--- config.mk ---
export PLATFORM = asap7
export DESIGN_NAME = scan_cfg_loader
export DESIGN_NICKNAME = d
export VERILOG_FILES = /design/src/rtl/scan_cfg_loader.sv
export SDC_FILE = /design/constraint.sdc
export NUM_CORES = 1
export LEC_CHECK = 0
export ABC_CLOCK_PERIOD_IN_PS = 880
export BUFFER_PORTS_ARGS = -buffer_cell BUFx2_ASAP7_75t_R
export CAP_MARGIN = 0
export CORE_MARGIN = 1
export CORE_UTILIZATION = 62
export CORNER = TC
export DETAILED_ROUTE_END_ITERATION = 12
export PLACE_DENSITY_LB_ADDON = 0.25
export SETUP_SLACK_MARGIN = 20.0
export SLEW_MARGIN = 40
export SYNTH_ARGS = -nofsm -noshare
export SYNTH_HDL_FRONTEND = slang
export SYNTH_SLANG_ARGS = --single-unit
--- constraint.sdc ---
# times in ps, capacitances in fF
create_clock -name clk -period 880 [get_ports clk]
set_clock_uncertainty 15 [all_clocks]
set_input_delay 0 -clock clk [delete_from_list [all_inputs] [get_ports clk]]
set_output_delay 0 -clock clk [all_outputs]
set_load 2 [all_outputs]
--- src/rtl/scan_cfg_loader.sv ---
// Host-side driver for the CLB configuration scan chain: serializes CHAIN_LEN bits
// from a word stream onto a flop-driven scan_clk and gathers the old chain contents as readback words.
module scan_cfg_loader #(
    parameter int WORD_W    = 8,
    parameter int CHAIN_LEN = 29,
    parameter int DIV       = 1,
    parameter int CNT_W     = 16
) (
    input  logic              clk,
    input  logic              reset,
    input  logic              start,
    output logic              busy,
    output logic              done,
    input  logic              in_valid,
    output logic              in_ready,
    input  logic [WORD_W-1:0] in_data,
    output logic              scan_clk,
    output logic              scan_en,
    output logic              scan_in,
    input  logic              scan_out,
    output logic              rb_valid,
    output logic [WORD_W-1:0] rb_data
);
    localparam int WB_W = $clog2(WORD_W + 1);
    localparam int PH_W = (DIV > 1) ? $clog2(DIV) : 1;
    localparam logic [CNT_W-1:0] LAST_BIT  = CNT_W'(CHAIN_LEN - 1);
    localparam logic [WB_W-1:0]  LAST_WBIT = WB_W'(WORD_W - 1);
    localparam logic [PH_W-1:0]  LAST_PH   = PH_W'(DIV - 1);

    typedef enum logic [2:0] {IDLE, LOAD, LOW, HIGH, DONE} state_t;

    state_t            state;
    logic [WORD_W-1:0] shift_word;
    logic [WORD_W-1:0] rb_shift;
    logic [WB_W-1:0]   wbit;
    logic [CNT_W-1:0]  total;
    logic [PH_W-1:0]   phase;

    always_ff @(posedge clk) begin
        if (reset) begin
            state      <= IDLE;
            shift_word <= '0;
            rb_shift   <= '0;
            wbit       <= '0;
            total      <= '0;
            phase      <= '0;
            busy       <= 1'b0;
            done       <= 1'b0;
            in_ready   <= 1'b0;
            scan_clk   <= 1'b0;
            scan_en    <= 1'b0;
            scan_in    <= 1'b0;
            rb_valid   <= 1'b0;
            rb_data    <= '0;
        end else begin
            rb_valid <= 1'b0;
            case (state)
                IDLE: begin
                    if (start) begin
                        state    <= LOAD;
                        busy     <= 1'b1;
                        in_ready <= 1'b1;
                        total    <= '0;
                    end
                end
                LOAD: begin
                    // in_ready is high for the whole of LOAD, so in_valid alone completes the handshake
                    if (in_valid) begin
                        scan_in    <= in_data[0];
                        shift_word <= in_data >> 1;
                        scan_en    <= 1'b1;
                        in_ready   <= 1'b0;
                        wbit       <= '0;
                        phase      <= '0;
                        rb_shift   <= '0;
                        state      <= LOW;
                    end
                end
                LOW: begin
                    if (phase == LAST_PH) begin
                        // scan_out still shows the pre-edge chain content here
                        for (int i = 0; i < WORD_W; i++)
                            if (wbit == WB_W'(i)) rb_shift[i] <= scan_out;
                        scan_clk <= 1'b1;
                        phase    <= '0;
                        state    <= HIGH;
                    end else begin
                        phase <= phase + PH_W'(1);
                    end
                end
                HIGH: begin
                    if (phase == LAST_PH) begin
                        scan_clk <= 1'b0;
                        phase    <= '0;
                        total    <= total + CNT_W'(1);
                        wbit     <= wbit + WB_W'(1);
                        if (total == LAST_BIT) begin
                            state    <= DONE;
                            done     <= 1'b1;
                            scan_en  <= 1'b0;
                            scan_in  <= 1'b0;
                            rb_valid <= 1'b1;
                            rb_data  <= rb_shift;
                        end else if (wbit == LAST_WBIT) begin
                            state    <= LOAD;
                            in_ready <= 1'b1;
                            rb_valid <= 1'b1;
                            rb_data  <= rb_shift;
                        end else begin
                            state      <= LOW;
                            scan_in    <= shift_word[0];
                            shift_word <= shift_word >> 1;
                        end
                    end else begin
                        phase <= phase + PH_W'(1);
                    end
                end
                DONE: begin
                    done  <= 1'b0;
                    busy  <= 1'b0;
                    total <= '0;
                    state <= IDLE;
                end
                default: state <= IDLE;
            endcase
        end
    end
endmodule

--- asap7_excerpts/config.mk ---
# From asap7/config.mk (excerpt)
# A value set with ?= is a default, which the design's own settings replace.
export DONT_USE_CELLS          = *x1p*_ASAP7* *xp*_ASAP7*
export DONT_USE_CELLS          += SDF* ICG*
export MIN_ROUTING_LAYER       ?= M2
export MIN_CLK_ROUTING_LAYER   ?= M4
export MAX_ROUTING_LAYER       ?= M7
--- asap7_excerpts/tech.lef ---
# From asap7/lef/asap7_tech_1x_201209.lef (excerpt)
LAYER M1
  TYPE ROUTING ;
  DIRECTION VERTICAL ;
  PITCH 0.036 ;
  WIDTH 0.018 ;
END M1
LAYER M2
  TYPE ROUTING ;
  DIRECTION HORIZONTAL ;
  WIDTH 0.018 ;
  PITCH 0.045 0.036 ;
END M2
LAYER M3
  TYPE ROUTING ;
  DIRECTION VERTICAL ;
  PITCH 0.036 ;
  WIDTH 0.018 ;
END M3
LAYER M4
  TYPE ROUTING ;
  DIRECTION HORIZONTAL ;
  PITCH 0.048 ;
  WIDTH 0.024 ;
END M4
LAYER M5
  TYPE ROUTING ;
  DIRECTION VERTICAL ;
  PITCH 0.048 ;
  WIDTH 0.024 ;
END M5
LAYER M6
  TYPE ROUTING ;
  DIRECTION HORIZONTAL ;
  PITCH 0.064 ;
  WIDTH 0.032 ;
END M6
LAYER M7
  TYPE ROUTING ;
  DIRECTION VERTICAL ;
  PITCH 0.064 ;
  WIDTH 0.032 ;
  TYPE ROUTING ;
  DIRECTION VERTICAL ;
END M7
# From asap7/lef/asap7sc7p5t_28_R_1x_220121a.lef (excerpt)
SITE asap7sc7p5t
  CLASS CORE ;
  SIZE 0.054 BY 0.270 ;
END asap7sc7p5t
--- asap7_excerpts/setRC.tcl ---
# From asap7/setRC.tcl (excerpt)
# Resistance in kohm and capacitance in fF, per um of wire. Final timing uses extracted values instead.
set_layer_rc -layer M2 -resistance 4.62311E-02 -capacitance 1.84542E-01
set_layer_rc -layer M3 -resistance 3.63251E-02 -capacitance 1.53955E-01
set_layer_rc -layer M4 -resistance 2.03083E-02 -capacitance 1.89434E-01
set_layer_rc -layer M5 -resistance 1.93005E-02 -capacitance 1.71593E-01
set_layer_rc -layer M6 -resistance 1.18619E-02 -capacitance 1.76146E-01
set_layer_rc -layer M7 -resistance 1.25311E-02 -capacitance 1.47030E-01
set_wire_rc -signal -resistance 3.23151E-02 -capacitance 1.73323E-01
set_wire_rc -clock -resistance 5.13971E-02 -capacitance 1.44549E-01
--- asap7_excerpts/cells.lib ---
/* Excerpt of the cell library that the flow read, with its values unchanged. It holds, for a
   selection of cell families, the type with the most instances after synthesis of run 1. It also
   covers part of the worst setup path after synthesis of run 1. Some of that path's arcs have their
   delay table, with only the index points near the path's slews and loads. Units and nominal
   conditions, the same in each file, are given once. Other cells, attributes and tables are
   omitted. */
/* asap7/lib/NLDM/asap7sc7p5t_AO_RVT_TT_nldm_211120.lib.gz */
library (asap7sc7p5t_AO_RVT_TT_nldm_211120) {
  delay_model : table_lookup;
  capacitive_load_unit (1,ff);
  leakage_power_unit : "1pW";
  time_unit : "1ps";
  voltage_unit : "1V";
  nom_temperature : 25;
  nom_voltage : 0.7;
  operating_conditions (PVT_0P7V_25C) {
    process : 1;
    temperature : 25;
    voltage : 0.7;
  }
  lu_table_template (delay_template_7x7_x1) {
    variable_1 : input_net_transition;
    variable_2 : total_output_net_capacitance;
  }
  cell (AO21x1_ASAP7_75t_R) {
    area : 0.08748;
    leakage_power () {
      value : 121.333;
    }
    pin (Y) {
      direction : output;
      function : "(A1 * A2) + (B)";
    }
    pin (A1) {
      direction : input;
      capacitance : 0.556025;
    }
    pin (A2) {
      direction : input;
      capacitance : 0.57002;
    }
    pin (B) {
      direction : input;
      capacitance : 0.570737;
    }
  }
  cell (AOI21x1_ASAP7_75t_R) {
    area : 0.11664;
    pin (Y) {
      direction : output;
      function : "(!A1 * !B) + (!A2 * !B)";
      timing () {
        related_pin : "A2";
        timing_sense : negative_unate;
        timing_type : combinational;
        cell_rise (delay_template_7x7_x1) {
          index_1 ("10, 20");
          index_2 ("2.88, 5.76");
          values ( \
            "20.0967, 31.2791", \
            "22.8172, 33.9947" \
          );
        }
      }
    }
    pin (A1) {
      direction : input;
      capacitance : 1.11252;
    }
    pin (A2) {
      direction : input;
      capacitance : 0.963289;
    }
    pin (B) {
      direction : input;
      capacitance : 1.13437;
    }
  }
}
/* asap7/lib/NLDM/asap7sc7p5t_INVBUF_RVT_TT_nldm_220122.lib.gz */
library (asap7sc7p5t_INVBUF_RVT_TT_nldm_211120) {
  cell (INVx1_ASAP7_75t_R) {
    area : 0.04374;
    leakage_power () {
      value : 51.1588;
    }
    pin (Y) {
      direction : output;
      function : "!A";
    }
    pin (A) {
      direction : input;
      capacitance : 0.619928;
    }
  }
}
/* asap7/lib/NLDM/asap7sc7p5t_OA_RVT_TT_nldm_211120.lib.gz */
library (asap7sc7p5t_OA_RVT_TT_nldm_211120) {
  lu_table_template (delay_template_7x7_x1) {
    variable_1 : input_net_transition;
    variable_2 : total_output_net_capacitance;
  }
  cell (OA211x2_ASAP7_75t_R) {
    area : 0.11664;
    pin (Y) {
      direction : output;
      function : "(A1 * B * C) + (A2 * B * C)";
      timing () {
        related_pin : "A1";
        timing_sense : positive_unate;
        timing_type : combinational;
        cell_rise (delay_template_7x7_x1) {
          index_1 ("20, 40");
          index_2 ("1.44, 2.88");
          values ( \
            "30.5091, 34.6449", \
            "36.2462, 40.3988" \
          );
        }
      }
    }
    pin (A1) {
      direction : input;
      capacitance : 0.488092;
    }
    pin (A2) {
      direction : input;
      capacitance : 0.516908;
    }
    pin (B) {
      direction : input;
      capacitance : 0.393812;
    }
    pin (C) {
      direction : input;
      capacitance : 0.404454;
    }
  }
  cell (OA21x2_ASAP7_75t_R) {
    area : 0.10206;
    leakage_power () {
      value : 177.822;
    }
    pin (Y) {
      direction : output;
      function : "(A1 * B) + (A2 * B)";
    }
    pin (A1) {
      direction : input;
      capacitance : 0.554684;
    }
    pin (A2) {
      direction : input;
      capacitance : 0.584891;
    }
    pin (B) {
      direction : input;
      capacitance : 0.572654;
    }
  }
}
/* asap7/lib/NLDM/asap7sc7p5t_SEQ_RVT_TT_nldm_220123.lib */
library (asap7sc7p5t_SEQ_RVT_TT_nldm_220123) {
  lu_table_template (delay_template_7x7) {
    variable_1 : input_net_transition;
    variable_2 : total_output_net_capacitance;
  }
  cell (DFFHQNx1_ASAP7_75t_R) {
    area : 0.2916;
    leakage_power () {
      value : 229.737;
    }
    pin (QN) {
      direction : output;
      function : "IQN";
      timing () {
        related_pin : "CLK";
        timing_sense : non_unate;
        timing_type : rising_edge;
        cell_fall (delay_template_7x7) {
          index_1 ("5, 10, 20");
          index_2 ("1.44, 2.88, 5.76");
          values ( \
            "50.6291, 58.9449, 71.3712", \
            "52.3665, 60.6831, 73.1098", \
            "55.6394, 63.9543, 76.3841" \
          );
        }
      }
    }
    pin (CLK) {
      direction : input;
      capacitance : 0.474736;
    }
    pin (D) {
      direction : input;
      capacitance : 0.558822;
    }
    ff (IQN,IQNN) {
      clocked_on : "CLK";
      next_state : "!D";
    }
  }
}
/* asap7/lib/NLDM/asap7sc7p5t_SIMPLE_RVT_TT_nldm_211120.lib.gz */
library (asap7sc7p5t_SIMPLE_RVT_TT_nldm_211120) {
  lu_table_template (delay_template_7x7_x1) {
    variable_1 : input_net_transition;
    variable_2 : total_output_net_capacitance;
  }
  cell (NAND2x1_ASAP7_75t_R) {
    area : 0.08748;
    leakage_power () {
      value : 91.2355;
    }
    pin (Y) {
      direction : output;
      function : "(!A) + (!B)";
    }
    pin (A) {
      direction : input;
      capacitance : 0.990183;
    }
    pin (B) {
      direction : input;
      capacitance : 0.990331;
    }
  }
  cell (OR4x1_ASAP7_75t_R) {
    area : 0.10206;
    pin (Y) {
      direction : output;
      function : "(A) + (B) + (C) + (D)";
      timing () {
        related_pin : "D";
        timing_sense : positive_unate;
        timing_type : combinational;
        cell_fall (delay_template_7x7_x1) {
          index_1 ("10, 20, 40, 80");
          index_2 ("1.44, 2.88");
          values ( \
            "41.7428, 48.3407", \
            "43.6281, 50.2253", \
            "47.0284, 53.5922", \
            "52.0525, 58.8766" \
          );
        }
      }
    }
    pin (A) {
      direction : input;
      capacitance : 0.596175;
    }
    pin (B) {
      direction : input;
      capacitance : 0.551855;
    }
    pin (C) {
      direction : input;
      capacitance : 0.547777;
    }
    pin (D) {
      direction : input;
      capacitance : 0.567232;
    }
  }
}
[Word level (Yosys, flattened, before mapping)]
Index checks and enable logic that the tools add are counted.
Storage, ports and cells
  register bits after elaboration: 55
  output and inout port bits: 15
Cells by class
  $add $sub $neg: 3
  multiplexer cells: 57
  bitwise gates (word level): 2
  reductions and logical operators: 33
  equality and inequality tests: 29
Operator list (number)
  two-way mux 8 bit: 8
  case mux 16 bit (3 select lines): 1
  AND reduction 4 bit: 11
  two-way mux 16 bit: 2
  != test 2 bit, second input constant: 16
  case mux 8 bit (2 select lines): 2
  two-way mux 1 bit: 27
  adder 16 x 1 -> 16 bit, second input constant: 1
  == test 16 x 5 -> 1 bit, second input constant: 1
  == test 4 x 3 -> 1 bit, second input constant: 4
  two-way mux 3 bit: 5
  AND reduction 3 bit: 5
  nonzero test 2 bit: 7
  case mux 1 bit (2 select lines): 6
  case mux 3 bit (4 select lines): 1
  == test 4 x 2 -> 1 bit, second input constant: 2
  two-way mux 4 bit: 2
  case mux 4 bit (2 select lines): 1
  == test 3 x 2 -> 1 bit, second input constant: 2
  AND reduction 6 bit: 1
  nonzero test 3 bit: 2
  AND reduction 5 bit: 1
  adder 4 x 1 -> 4 bit, second input constant: 1
  == test 4 x 1 -> 1 bit, second input constant: 1
  other kinds (12): 14

[Depth between registers and ports, before layout]
Gate-level depths: netlist of run 1.
  depth after elaboration: 5
  gate-level depth with buffers: 8
  mapped depth without buffers: 5

[Least setup slack after synthesis of run 1]
Ideal clock, no wire load.
  path kind: register to register
  start: register total[2]
  end: register shift_word[0]
  buffers on the path: 2
  clock period less this slack: 316.3 ps
  setup time: 20.2 ps
  arrival time: 281.1 ps
  stages on the path, launching flop included: 8
  slack: 563.7 ps
  required time: 844.8 ps
  cell sequence: DFFHQNx1 OR3x1 OR4x1 OA21x2 BUFx4f BUFx6f AOI21x1 OA211x2
Between the ends
  word-level cells in the longest chain between the ends: 3
Ends and longest elaborated chain
  start, declared: line 36  | logic [CNT_W-1:0] total;
  start signal, assigned: line 95  | total <= total + CNT_W'(1);
  == test 16 x 5 -> 1 bit: line 97  | if (total == LAST_BIT) begin
  != test 2 bit (no source line)
  AND reduction 5 bit (no source line)
  end signal, assigned: line 70  | shift_word <= in_data >> 1;
  end signal, assigned: line 112  | shift_word <= shift_word >> 1;
  end, declared: line 33  | logic [WORD_W-1:0] shift_word;
Every way passes these cells.
A chain may end at the register's enable or synchronous reset.

[Final worst setup path of run 1]
  start: register state[2]
  end: register total[2]
Between the ends
  word-level cells in the longest chain between the ends: 3
  elaborated cells between the ends (all ways): 8
  those cells by class: eq/ne: 4; mux: 1; reduce/logical: 3
Ends and longest elaborated chain
  start, declared: line 32  | state_t state;
  start signal, assigned: line 41  | state <= IDLE;
  start signal, assigned: line 60  | state <= LOAD;
  start signal, assigned: line 76  | state <= LOW;
  == test 3 x 2 -> 1 bit, or another cell as far along: line 57  | case (state)
  != test 2 bit (no source line) / nonzero test 3 bit (equally long branches)
  AND reduction 3 bit (no source line)
Several ways; a longest one is shown, not always the timed one.

[Use of the excerpt's cells after synthesis of run 1]
Instances and area
  DFFHQNx1: number 53, area 15.455 um2
  INVx1: number 36, area 1.575 um2
  NAND2x1: number 27, area 2.362 um2
  OA21x2: number 26, area 2.654 um2
  AO21x1: number 23, area 2.012 um2
  AOI21x1: number 19, area 2.216 um2
  OA211x2: number 15, area 1.750 um2
  OR4x1: number 8, area 0.816 um2
  types not in the excerpt (22): number 128, area 13.137 um2
  total: number 335, area 41.976 um2

[Slew, load and delay along the worst setup path after synthesis of run 1]
Ideal clock, no wire load.
Launch
  path kind: register to register
  launch clock arrival: 0.0 ps
Arcs
  DFFHQNx1: arc CLK->QN, edge in and out rise->fall, input slew 0.0 ps, load 3.99 fF, arc delay 62.0 ps, arrival at the output 62.0 ps
  OR3x1: arc A->Y, edge in and out fall->fall, input slew 42.0 ps, load 2.12 fF, arc delay 42.0 ps, arrival at the output 104.0 ps
  OR4x1: arc D->Y, edge in and out fall->fall, input slew 21.8 ps, load 2.11 fF, arc delay 47.0 ps, arrival at the output 151.0 ps
  OA21x2: arc A2->Y, edge in and out fall->fall, input slew 23.6 ps, load 1.00 fF, arc delay 28.3 ps, arrival at the output 179.3 ps
  BUFx4f: arc A->Y, edge in and out fall->fall, input slew 10.0 ps, load 6.66 fF, arc delay 23.1 ps, arrival at the output 202.4 ps
  BUFx6f: arc A->Y, edge in and out fall->fall, input slew 15.8 ps, load 6.10 fF, arc delay 22.2 ps, arrival at the output 224.6 ps
  AOI21x1: arc A2->Y, edge in and out fall->rise, input slew 11.7 ps, load 3.45 fF, arc delay 22.8 ps, arrival at the output 247.4 ps
  OA211x2: arc A1->Y, edge in and out rise->rise, input slew 39.8 ps, load 0.56 fF, arc delay 33.7 ps, arrival at the output 281.1 ps
At the end point
  arrival time: 281.1 ps
  required time: 844.8 ps
  slack: 563.7 ps

==> flow_summary.ini, run 1 <==
[cts]
cts_tree = done
cts_resized = 0
path_clk_slew_ps = 49
cts_root_buf = BUFx2
cts_sinks = 53
cts_buffers = 5
cts.path.max_buffers = 2
cts_setup_buffers = 0
htree_levels = 2
clk_latency_ps = 60

[global_routing]
overflow = 0
grt_pass1_vias = 2873
grt_pass1_wl_microns = 1240
grt_usage = 0.0900
grt_start_max_net_pins = 34

[yosys]
synthCells = 335
yosysUniqueCellTypes = 30
ys_ff_latch = 53
avgSynthCellArea_sq_um = 0.125
async_flop_share = 0
synth_warnings = 1
ys_seq_area_frac = 0.368
synth_top_flop_cell = DFFHQNx1
synth_fp_nets = 348
netlist_area_sq_um = 42.0

[setup_path]
crit_fanout = 18
critical_path.cell_chain = INVx1 > OR3x1 > NAND2x1 > OA211x2 > AOI211x1
cpPeakStageDelay_ps = 91
path_class = flop to flop
arrival_ps = 399
worstPathRequired_ps = 908
startpoint_type = flop
endpoint_kind = flop
slowest_stage = OR3x1

[timing]
maxSlewHeadroom = 0.511
fmax_ghz = 2.69
holdWs_ps = 1.78
rsz0062_at_grt = no
slew_violations = 0
post-route-period-util = 0.422
tns_ps = 0
hold_viol = 0
min_period_ps = 371
worst_slew_pin_slew_ps = 157
setup-violations-final = 0

[cells_and_area]
drive_above_1_share = 0.339
diodes = 0
layout.nets = 393
num-fill-cells = 335
syn_to_final_growth_pct = 13.8
fin_util = 0.723

[run]
maxCapViolations = 0

[routing]
drc_errors = 0
num_vias = 3094
drt-pass1-iter-count = 3
drt_iter0_markers = 141
vias_per_cell = 7.03
post_drt_wl_per_cell_microns = 1.68
routed_wl_microns = 740
antenna_left = 0

[pwr]
power.leakage_nw = 43.6
powerDensity_nw_per_um2 = 2970
max-vdd-ir-drop_v = 0.00138

[floorplan]
die_w_microns = 10.2
die_area_sq_um = 105
core_sq_um = 66.0
start_util = 0.636
rows = 30
dieHeight_microns = 10.2
io_pins = 28

[hold_path]
hold_path.class = input port to flop

[status]
status = finished clean

[placement]
port_buffers = 27
hpwl_microns = 497
gp_congestion = 0.546
## worst paths after layout
check	depth (start not counted)	slack, ps	endpoint	startpoint
setup reg to reg	5	509	total[2]$_SDFFE_PP0P_	state[2]$_SDFFE_PP0P_
hold reg to reg	1	39	rb_data[0]$_SDFFE_PP0P_	rb_shift[0]$_SDFFE_PP0P_
hold / removal	6	2	shift_word[6]$_SDFFE_PP0P_	in_data[7]
setup / recovery	5	509	total[2]$_SDFFE_PP0P_	state[2]$_SDFFE_PP0P_
## worst max-delay path: cells and delay by family, from the launching register on
kind                   cells  cell delay, ps
DFF                        1              90
buffers and inverters      1              57
AOI/OAI and AO/OA          2              63
and+or+nand+nor            2             126
## cells by family (layout without fill, tap and decap cells)
| family | after synthesis | after routing | share of synthesized area |
|---|---|---|---|
| AO/OA/AOI/OAI | 106 | 106 | 0.288 |
| XOR/XNOR | 2 | 2 | 0.00799 |
| buffers and inverters | 59 | 104 | 0.0823 |
| flip-flops | 53 | 53 | 0.368 |
| AND/OR/NAND/NOR | 115 | 115 | 0.254 |
## per-layer routing
metal / wire length, microns / track usage / vias to the layer above
M7: 0 / 0 / -
M3: 364 / 0.186 / 154
M6: 0 / 0 / 0
M2: 298 / 0.205 / 1673
M4: 58 / 0.0240 / 17
M5: 18 / 0.0196 / 0
M1: - / - / 1250
## timing repair
| item | CTS | global route |
|---|---|---|
| endpoints found under the hold margin | 46 | 27 |
| endpoints found under the setup margin | 0 | 0 |
| hold buffers | 26 | 3 |
## cells in the final DEF (no fill, tap or decap), drive strengths merged
master	instances
AO21	23
INV	36
AO221	1
AND3	12
OR5	5
AO32	1
AOI21	19
OA21	26
NAND2	27
NOR3	1
OR4	8
NOR2	17
OA211	15
AND2	11
OAI21	8
OR2	7
AND4	7
NAND3	1
DFFHQN	53
XOR2	1
AOI22	1
OR3	18
AOI211	12
XNOR2	1
BUF	68
AND5	1
## cell usage after synthesis, types with 7 or more instances
library cell,instances,area (sq um)
DFFHQNx1,53,15.5
AO21x1,23,2.01
OR3x1,18,1.57
AND2x2,11,0.962
NOR2x1,16,1.40
OR4x1,8,0.816
OA21x2,26,2.65
OA211x2,15,1.75
AND4x1,7,0.714
INVx1,36,1.57
AOI21x1,19,2.22
BUFx2,19,1.39
NAND2x1,27,2.36
OAI21x1,8,0.933
AOI211x1,12,2.10
OR2x2,7,0.612
AND3x1,12,1.05
## where the power goes
part / internal [W] / switching [W] / leakage (nW)
logic: 0.0000120 / 0.0000120 / 30.8
registers: 0.0000739 / 0.00000244 / 11.7
clock network: 0.0000191 / 0.0000224 / 1.19
## through the flow
| stage | std cells | area, sq um | total power, W | worst slack [ps] |
|---|---|---|---|---|
| floorplan | 335 | 42.0 | 0.0000976 | 564 |
| finish | 440 | 47.7 | 0.000142 | 509 |
| CTS | 435 | 47.1 | 0.000141 | 517 |
| detailed placement | 402 | 44.3 | 0.000101 | 525 |
| global route | 440 | 47.7 | 0.000145 | 502 |
| global placement | 399 | 43.8 | 0.000100 | 500 |
## registers in the layout, summed over array words and instances, names as in the netlist, 3 cells and up
name and count:
state 3, rb_data 8, shift_word 7, total 16, rb_shift 8, wbit 4
## final cells by class
class                      instances  area [sq um]  share of cell area
multi-input combinational        223          23.1               0.483
sequential                        53          15.5               0.324
timing repair buffer              61          4.99               0.104
tap                               60          1.75              0.0366
inverter                          36          1.57              0.0330
clock buffer                       7         0.919              0.0192
No activity file was read; power rests on OpenSTA's default activity.
==> run 2: changes to the inputs <==
Settings changed: ABC_AREA from default to 1, ABC_CLOCK_PERIOD_IN_PS 880 to 330, CORE_UTILIZATION 62 to 55.
Clock period 880 ps to 330 ps, I/O delays scaled along.
==> run 2 against run 1 <==
- non-clock buffer count rose by 11
- utilization decreased by 9.0 points
- setup slack lost 480 ps
- final cell count is 19% higher
- count of clock-buffer cells in the layout down 2
- critical endpoint is now rb_shift[7]$_SDFFE_PP0P_
- largest cell class unchanged
==> flow_summary.ini, run 2 <==
[global_routing]
busiest_layer = M3
grt_pass1_wl_microns = 1380
grtUsagem2 = 0.175
grt_usage = 0.0818
grt_pass1_vias = 3271
overflow = 0
grt_start_max_net_pins = 23
m3_usage = 0.181
use_m4 = 0.0168

[cells_and_area]
fin_util = 0.633
drive_above_1_share = 0.308
diodes = 0
largest_registers = total: 16 flops, rb_data: 8 flops, rb_shift: 8 flops
multi_input_area_sq_um = 27.1
layout.nets = 467
syn_to_final_growth_pct = 13.7
largest_register_ffs = 16
seq_area_sq_um = 15.5
num-fill-cells = 475
top_register = total
final_cell_mix = BUFx2 (63), INVx1 (59), DFFHQNx1 (52), NAND2x1 (45), OAI21x1 (40)
final_common_cell = BUFx2

[setup_path]
path_class = flop to flop
crit_fanout = 14
r2r_start = state[1]$_SDFFE_PP0P_
r2r_slack_ps = 30
cpPeakStageDelay_ps = 87
rr_worst_depth = 6
critical_path.cell_chain = INVx3 > AND3x1 > INVx3 > NAND2x2 > AND3x1 > OA21x2
endpoint_kind = flop
r2r-end = rb_shift[7]$_SDFFE_PP0P_
worstPathRequired_ps = 367
startpoint_type = flop
arrival_ps = 338
slowest_stage = DFFHQNx1

[yosys]
async_flop_share = 0
synth_fp_nets = 406
synth_top_flop_cell = DFFHQNx1
synthTopCellsByArea = DFFHQNx1 (33%), OAI21x1 (9.9%), NAND2x1 (8.3%)
synth_warnings = 1
synth_top_cell_area_share = 0.328
ys_seq_area_frac = 0.328
synthCells = 393
yosysUniqueCellTypes = 27
avgSynthCellArea_sq_um = 0.120
yosys.cell_count.top_type = INVx1
yosys.area.top_type = DFFHQNx1
synthTopCellsByCount = INVx1 (59), DFFHQNx1 (53), NAND2x1 (45), OAI21x1 (40), NOR2x1 (36)
ys_ff_latch = 53
netlist_area_sq_um = 47.2

[floorplan]
rows = 34
die_area_sq_um = 127
die_w_microns = 11.3
io_pins = 28
dieHeight_microns = 11.3
core_sq_um = 84.8
start_util = 0.556

[routing]
routed_wl_microns = 784
post_drt_wl_per_cell_microns = 1.50
vias_per_cell = 6.27
num_vias = 3279
drt_iter0_markers = 74
drc_errors = 0
drt-pass1-iter-count = 3
antenna_left = 0

[cts]
cts_buffers = 5
htree_levels = 2
clk_latency_ps = 62
path_clk_slew_ps = 54
cts_sinks = 53
cts.path.max_buffers = 2
cts_root_buf = BUFx2
cts_tree = done

[hold_path]
min_to = state[0]$_SDFFE_PP0P_
hold_depth = 5
hold_path.class = input port to flop
hold_path_startpoint = start

[timing]
worst_slew_pin_slew_ps = 115
min_period_ps = 300
maxSlewHeadroom = 0.642
setup-violations-final = 0
post-route-period-util = 0.911
tns_ps = 0
fmax_ghz = 3.33
hold_viol = 0
rsz0062_at_grt = no
slew_violations = 0

[run]
maxCapViolations = 0

[status]
status = finished clean

[placement]
port_buffers = 27
hpwl_microns = 572
gp_congestion = 0.565

[pwr]
powerDensity_nw_per_um2 = 7000
max-vdd-ir-drop_v = 0.00239
power.leakage_nw = 47.4
==> run 2: through the flow <==
stage / instances / total power [W] / instance area [sq um] / setup slack (ps) / hold WS [ps]
final: 523 / 0.000375 / 53.6 / 29.5 / 2.44
after global routing: 523 / 0.000386 / 53.6 / 21.0 / 1.26
after CTS: 521 / 0.000376 / 53.4 / 23.7 / 0.464
after detailed placement: 482 / 0.000286 / 50.5 / 31.9 / 29.8
after global placement: 482 / 0.000285 / 50.5 / 35.7 / 29.1
after floorplan: 393 / 0.000275 / 47.2 / 61.7 / 0.0534
==> run 2: how the worst max path moves through the flow <==
stage,from,end,cells after the start
6_report,state[1]$_SDFFE_PP0P_,rb_shift[7]$_SDFFE_PP0P_,6
5_1_grt,state[2]$_SDFFE_PP0P_,shift_word[2]$_SDFFE_PP0P_,8
3_5_place_dp,state[1]$_SDFFE_PP0P_,rb_shift[7]$_SDFFE_PP0P_,6
3_3_place_gp,state[1]$_SDFFE_PP0P_,rb_shift[7]$_SDFFE_PP0P_,6
2_1_floorplan,state[0]$_SDFFE_PP0P_,shift_word[3]$_SDFFE_PP0P_,8
4_1_cts,state[2]$_SDFFE_PP0P_,shift_word[6]$_SDFFE_PP0P_,7
==> run 2: cell type report <==
class / instances / share of cell area
clock inverters: 3 / 0.00598
flip-flops and latches: 53 / 0.288
clock buffers: 5 / 0.00680
repair buffers: 72 / 0.103
inverters: 64 / 0.0541
multi-input cells: 258 / 0.505
well taps: 68 / 0.0370
==> run 2: worst max-delay path, delay by kind of cell (launching register included) <==
family                 cells  cell delay [ps]
AO/OA/AOI/OAI              1               21
flip-flops                 1               87
AND/OR/NAND/NOR            3              122
buffers and inverters      2               45
==> run 2: logic make-up (layout without fill, tap and decap cells) <==
group | after synthesis | after routing | share of synthesized area
AO/OA/AOI/OAI | 115 | 115 | 0.274
buffers and inverters | 82 | 144 | 0.0983
flip-flops | 53 | 53 | 0.328
AND/OR/NAND/NOR | 143 | 143 | 0.300
==> run 2: per-layer routing <==
| metal | routed length (microns) | vias to the layer above |
|---|---|---|
| M7 | 0 | - |
| M6 | 0 | 0 |
| M5 | 22 | 0 |
| M4 | 40 | 29 |
| M3 | 420 | 106 |
| M2 | 302 | 1765 |
| M1 | - | 1379 |
==> run 2: power by group <==
group          total [W]  switching [W]  internal, W
clock network  0.0000915      0.0000692    0.0000223
logic          0.0000789      0.0000465    0.0000323
registers       0.000205     0.00000569     0.000199
total           0.000375       0.000121     0.000254
==> run 2: repair_timing <==
item,CTS,global route
setup buffers,0,2
setup endpoints to repair,0,12
hold buffers,31,0
gates resized for setup,0,1
hold endpoints to repair,51,0
==> run 3: changes to the inputs <==
Settings changed: ABC_CLOCK_PERIOD_IN_PS 330 to 380, CORE_UTILIZATION 55 to 62, GPL_TIMING_DRIVEN from default to 0, SKIP_LAST_GASP from default to 1.
Clock period 330 ps to 380 ps, I/O delays scaled along.
==> run 3 against run 2 <==
- combinational power shrank 12%
- cell area is 1.0% higher
- maximum frequency rose by 0.47%
- register-to-register slack better by 51 ps
- wire length up 3.7%
- die area shrank 9.3%
- via count up 2.4%
- critical path depth up 2
- non-clock buffer count rose by 4
- sequential power down 13%
- critical path type unchanged
- critical endpoint is now shift_word[5]$_SDFFE_PP0P_
==> flow_summary.ini, run 3 (synthesis gave the netlist of run 2 again) <==
[status]
status = finished clean

[hold_path]
hold_path.class = input port to flop

[routing]
post_drt_wl_per_cell_microns = 1.56
drt_iter0_markers = 36
drt-pass1-iter-count = 3
num_vias = 3358
vias_per_cell = 6.43
drc_errors = 0
antenna_left = 0
routed_wl_microns = 813

[setup_path]
crit_end = shift_word[5]$_SDFFE_PP0P_
critical_path.startpoint = state[0]$_SDFFE_PP0P_
path_class = flop to flop
arrival_ps = 331
worstPathRequired_ps = 412
r2r_start = state[0]$_SDFFE_PP0P_
crit_fanout = 10
startpoint_type = flop
r2r_slack_ps = 81
r2r-end = shift_word[5]$_SDFFE_PP0P_
rr_worst_depth = 8
endpoint_kind = flop

[timing]
fin_ws_ps = 80.9
worst_slew_pin_slew_ps = 73.5
maxSlewHeadroom = 0.770
min_period_ps = 299
rsz0062_at_grt = no
setup-violations-final = 0
post-route-period-util = 0.787
hold_viol = 0
fmax_ghz = 3.34
slew_violations = 0
tns_ps = 0

[pwr]
powerDensity_nw_per_um2 = 6360
power.leakage_nw = 48.8
max-vdd-ir-drop_v = 0.00252

[global_routing]
overflow = 0
grt_usage = 0.0901
grt_start_max_net_pins = 16
grt_pass1_vias = 3140
grt_pass1_wl_microns = 1350

[cells_and_area]
multi_input_area_sq_um = 27.1
fin_cells = 522
final_cell_mix = BUFx2 (72), INVx1 (59), DFFHQNx1 (53), NAND2x1 (45), OAI21x1 (40)
syn_to_final_growth_pct = 14.9
final_common_cell = BUFx2
layout.nets = 471
num-fill-cells = 415
diodes = 0
drive_above_1_share = 0.310
seq_area_sq_um = 15.5
top_register = total
fin_util = 0.721
largest_registers = total: 16 flops, rb_data: 8 flops, rb_shift: 8 flops
largest_register_ffs = 16

[placement]
pre_cts_ws_ps = 88.6
hpwl_microns = 599
gp_congestion = 0.572
placed_cells_incl_taps = 483
port_buffers = 26

[cts]
htree_levels = 2
cts.path.max_buffers = 2
clk_latency_ps = 60
path_clk_slew_ps = 49
cts_setup_buffers = 0
cts_root_buf = BUFx2
cts_tree = done
cts_sinks = 53
cts_buffers = 5

[floorplan]
die_w_microns = 10.7
start_util = 0.628
io_pins = 28
rows = 32
dieHeight_microns = 10.7
core_sq_um = 75.1
die_area_sq_um = 115

[run]
maxCapViolations = 0
run 3: routing by layer:
layer	part of all wire	track usage	wire length [microns]	up-vias
M7	0	0	0	-
M6	0	0	0	0
M5	0.027	0.0233	22	0
M4	0.059	0.0206	48	23
M3	0.54	0.201	436	119
M2	0.38	0.190	305	1830
M1	-	-	-	1386
run 3: worst min path at each step:
stage | startpoint | end | cells after the start
floorplan | in_valid | state[1]$_SDFFE_PP0P_ | 2
global route | start | state[0]$_SDFFE_PP0P_ | 5
finish | start | state[0]$_SDFFE_PP0P_ | 5
CTS | reset | total[6]$_SDFFE_PP0P_ | 6
global placement | reset | total[3]$_SDFFE_PP0P_ | 2
detailed placement | reset | total[3]$_SDFFE_PP0P_ | 2
run 3: layout make-up:
class | instances | area share
sequential | 53 | 0.285
inverter | 64 | 0.0536
clock buffer | 7 | 0.0170
multi-input combinational | 258 | 0.500
buffer | 18 | 0.0320
timing repair buffer | 58 | 0.0780
tap | 64 | 0.0344
run 3: worst max-delay path: stages (launching register included):
cell and delay, ps:
DFFHQNx1 79, INVx2 21, NAND2x2 23, NOR2x2 19, NAND2x2 29, OAI21x1 31
BUFx6f 32, AND2x4 22, NOR2x2 9
run 3: power breakdown:
group | switching [W] | internal, W | total (W)
clock | 0.0000532 | 0.0000443 | 0.0000976
combinational | 0.0000409 | 0.0000282 | 0.0000691
sequential | 0.00000492 | 0.000173 | 0.000178
total | 0.0000990 | 0.000246 | 0.000345
run 3: what timing repair did:
item,4_1_cts,5_1_grt
resized for setup,0,0
hold buffers,31,1
hold endpoints to repair,49,1
run 3: through the flow:
step | hold WS (ps) | total power [W] | instance area [sq um]
2_1_floorplan | 0.0534 | 0.000239 | 47.2
6_report | 2.46 | 0.000345 | 54.2
5_1_grt | 1.27 | 0.000353 | 54.2
4_1_cts | 0.940 | 0.000344 | 54.1
3_5_place_dp | 9.20 | 0.000249 | 50.9
3_3_place_gp | 9.38 | 0.000248 | 50.9
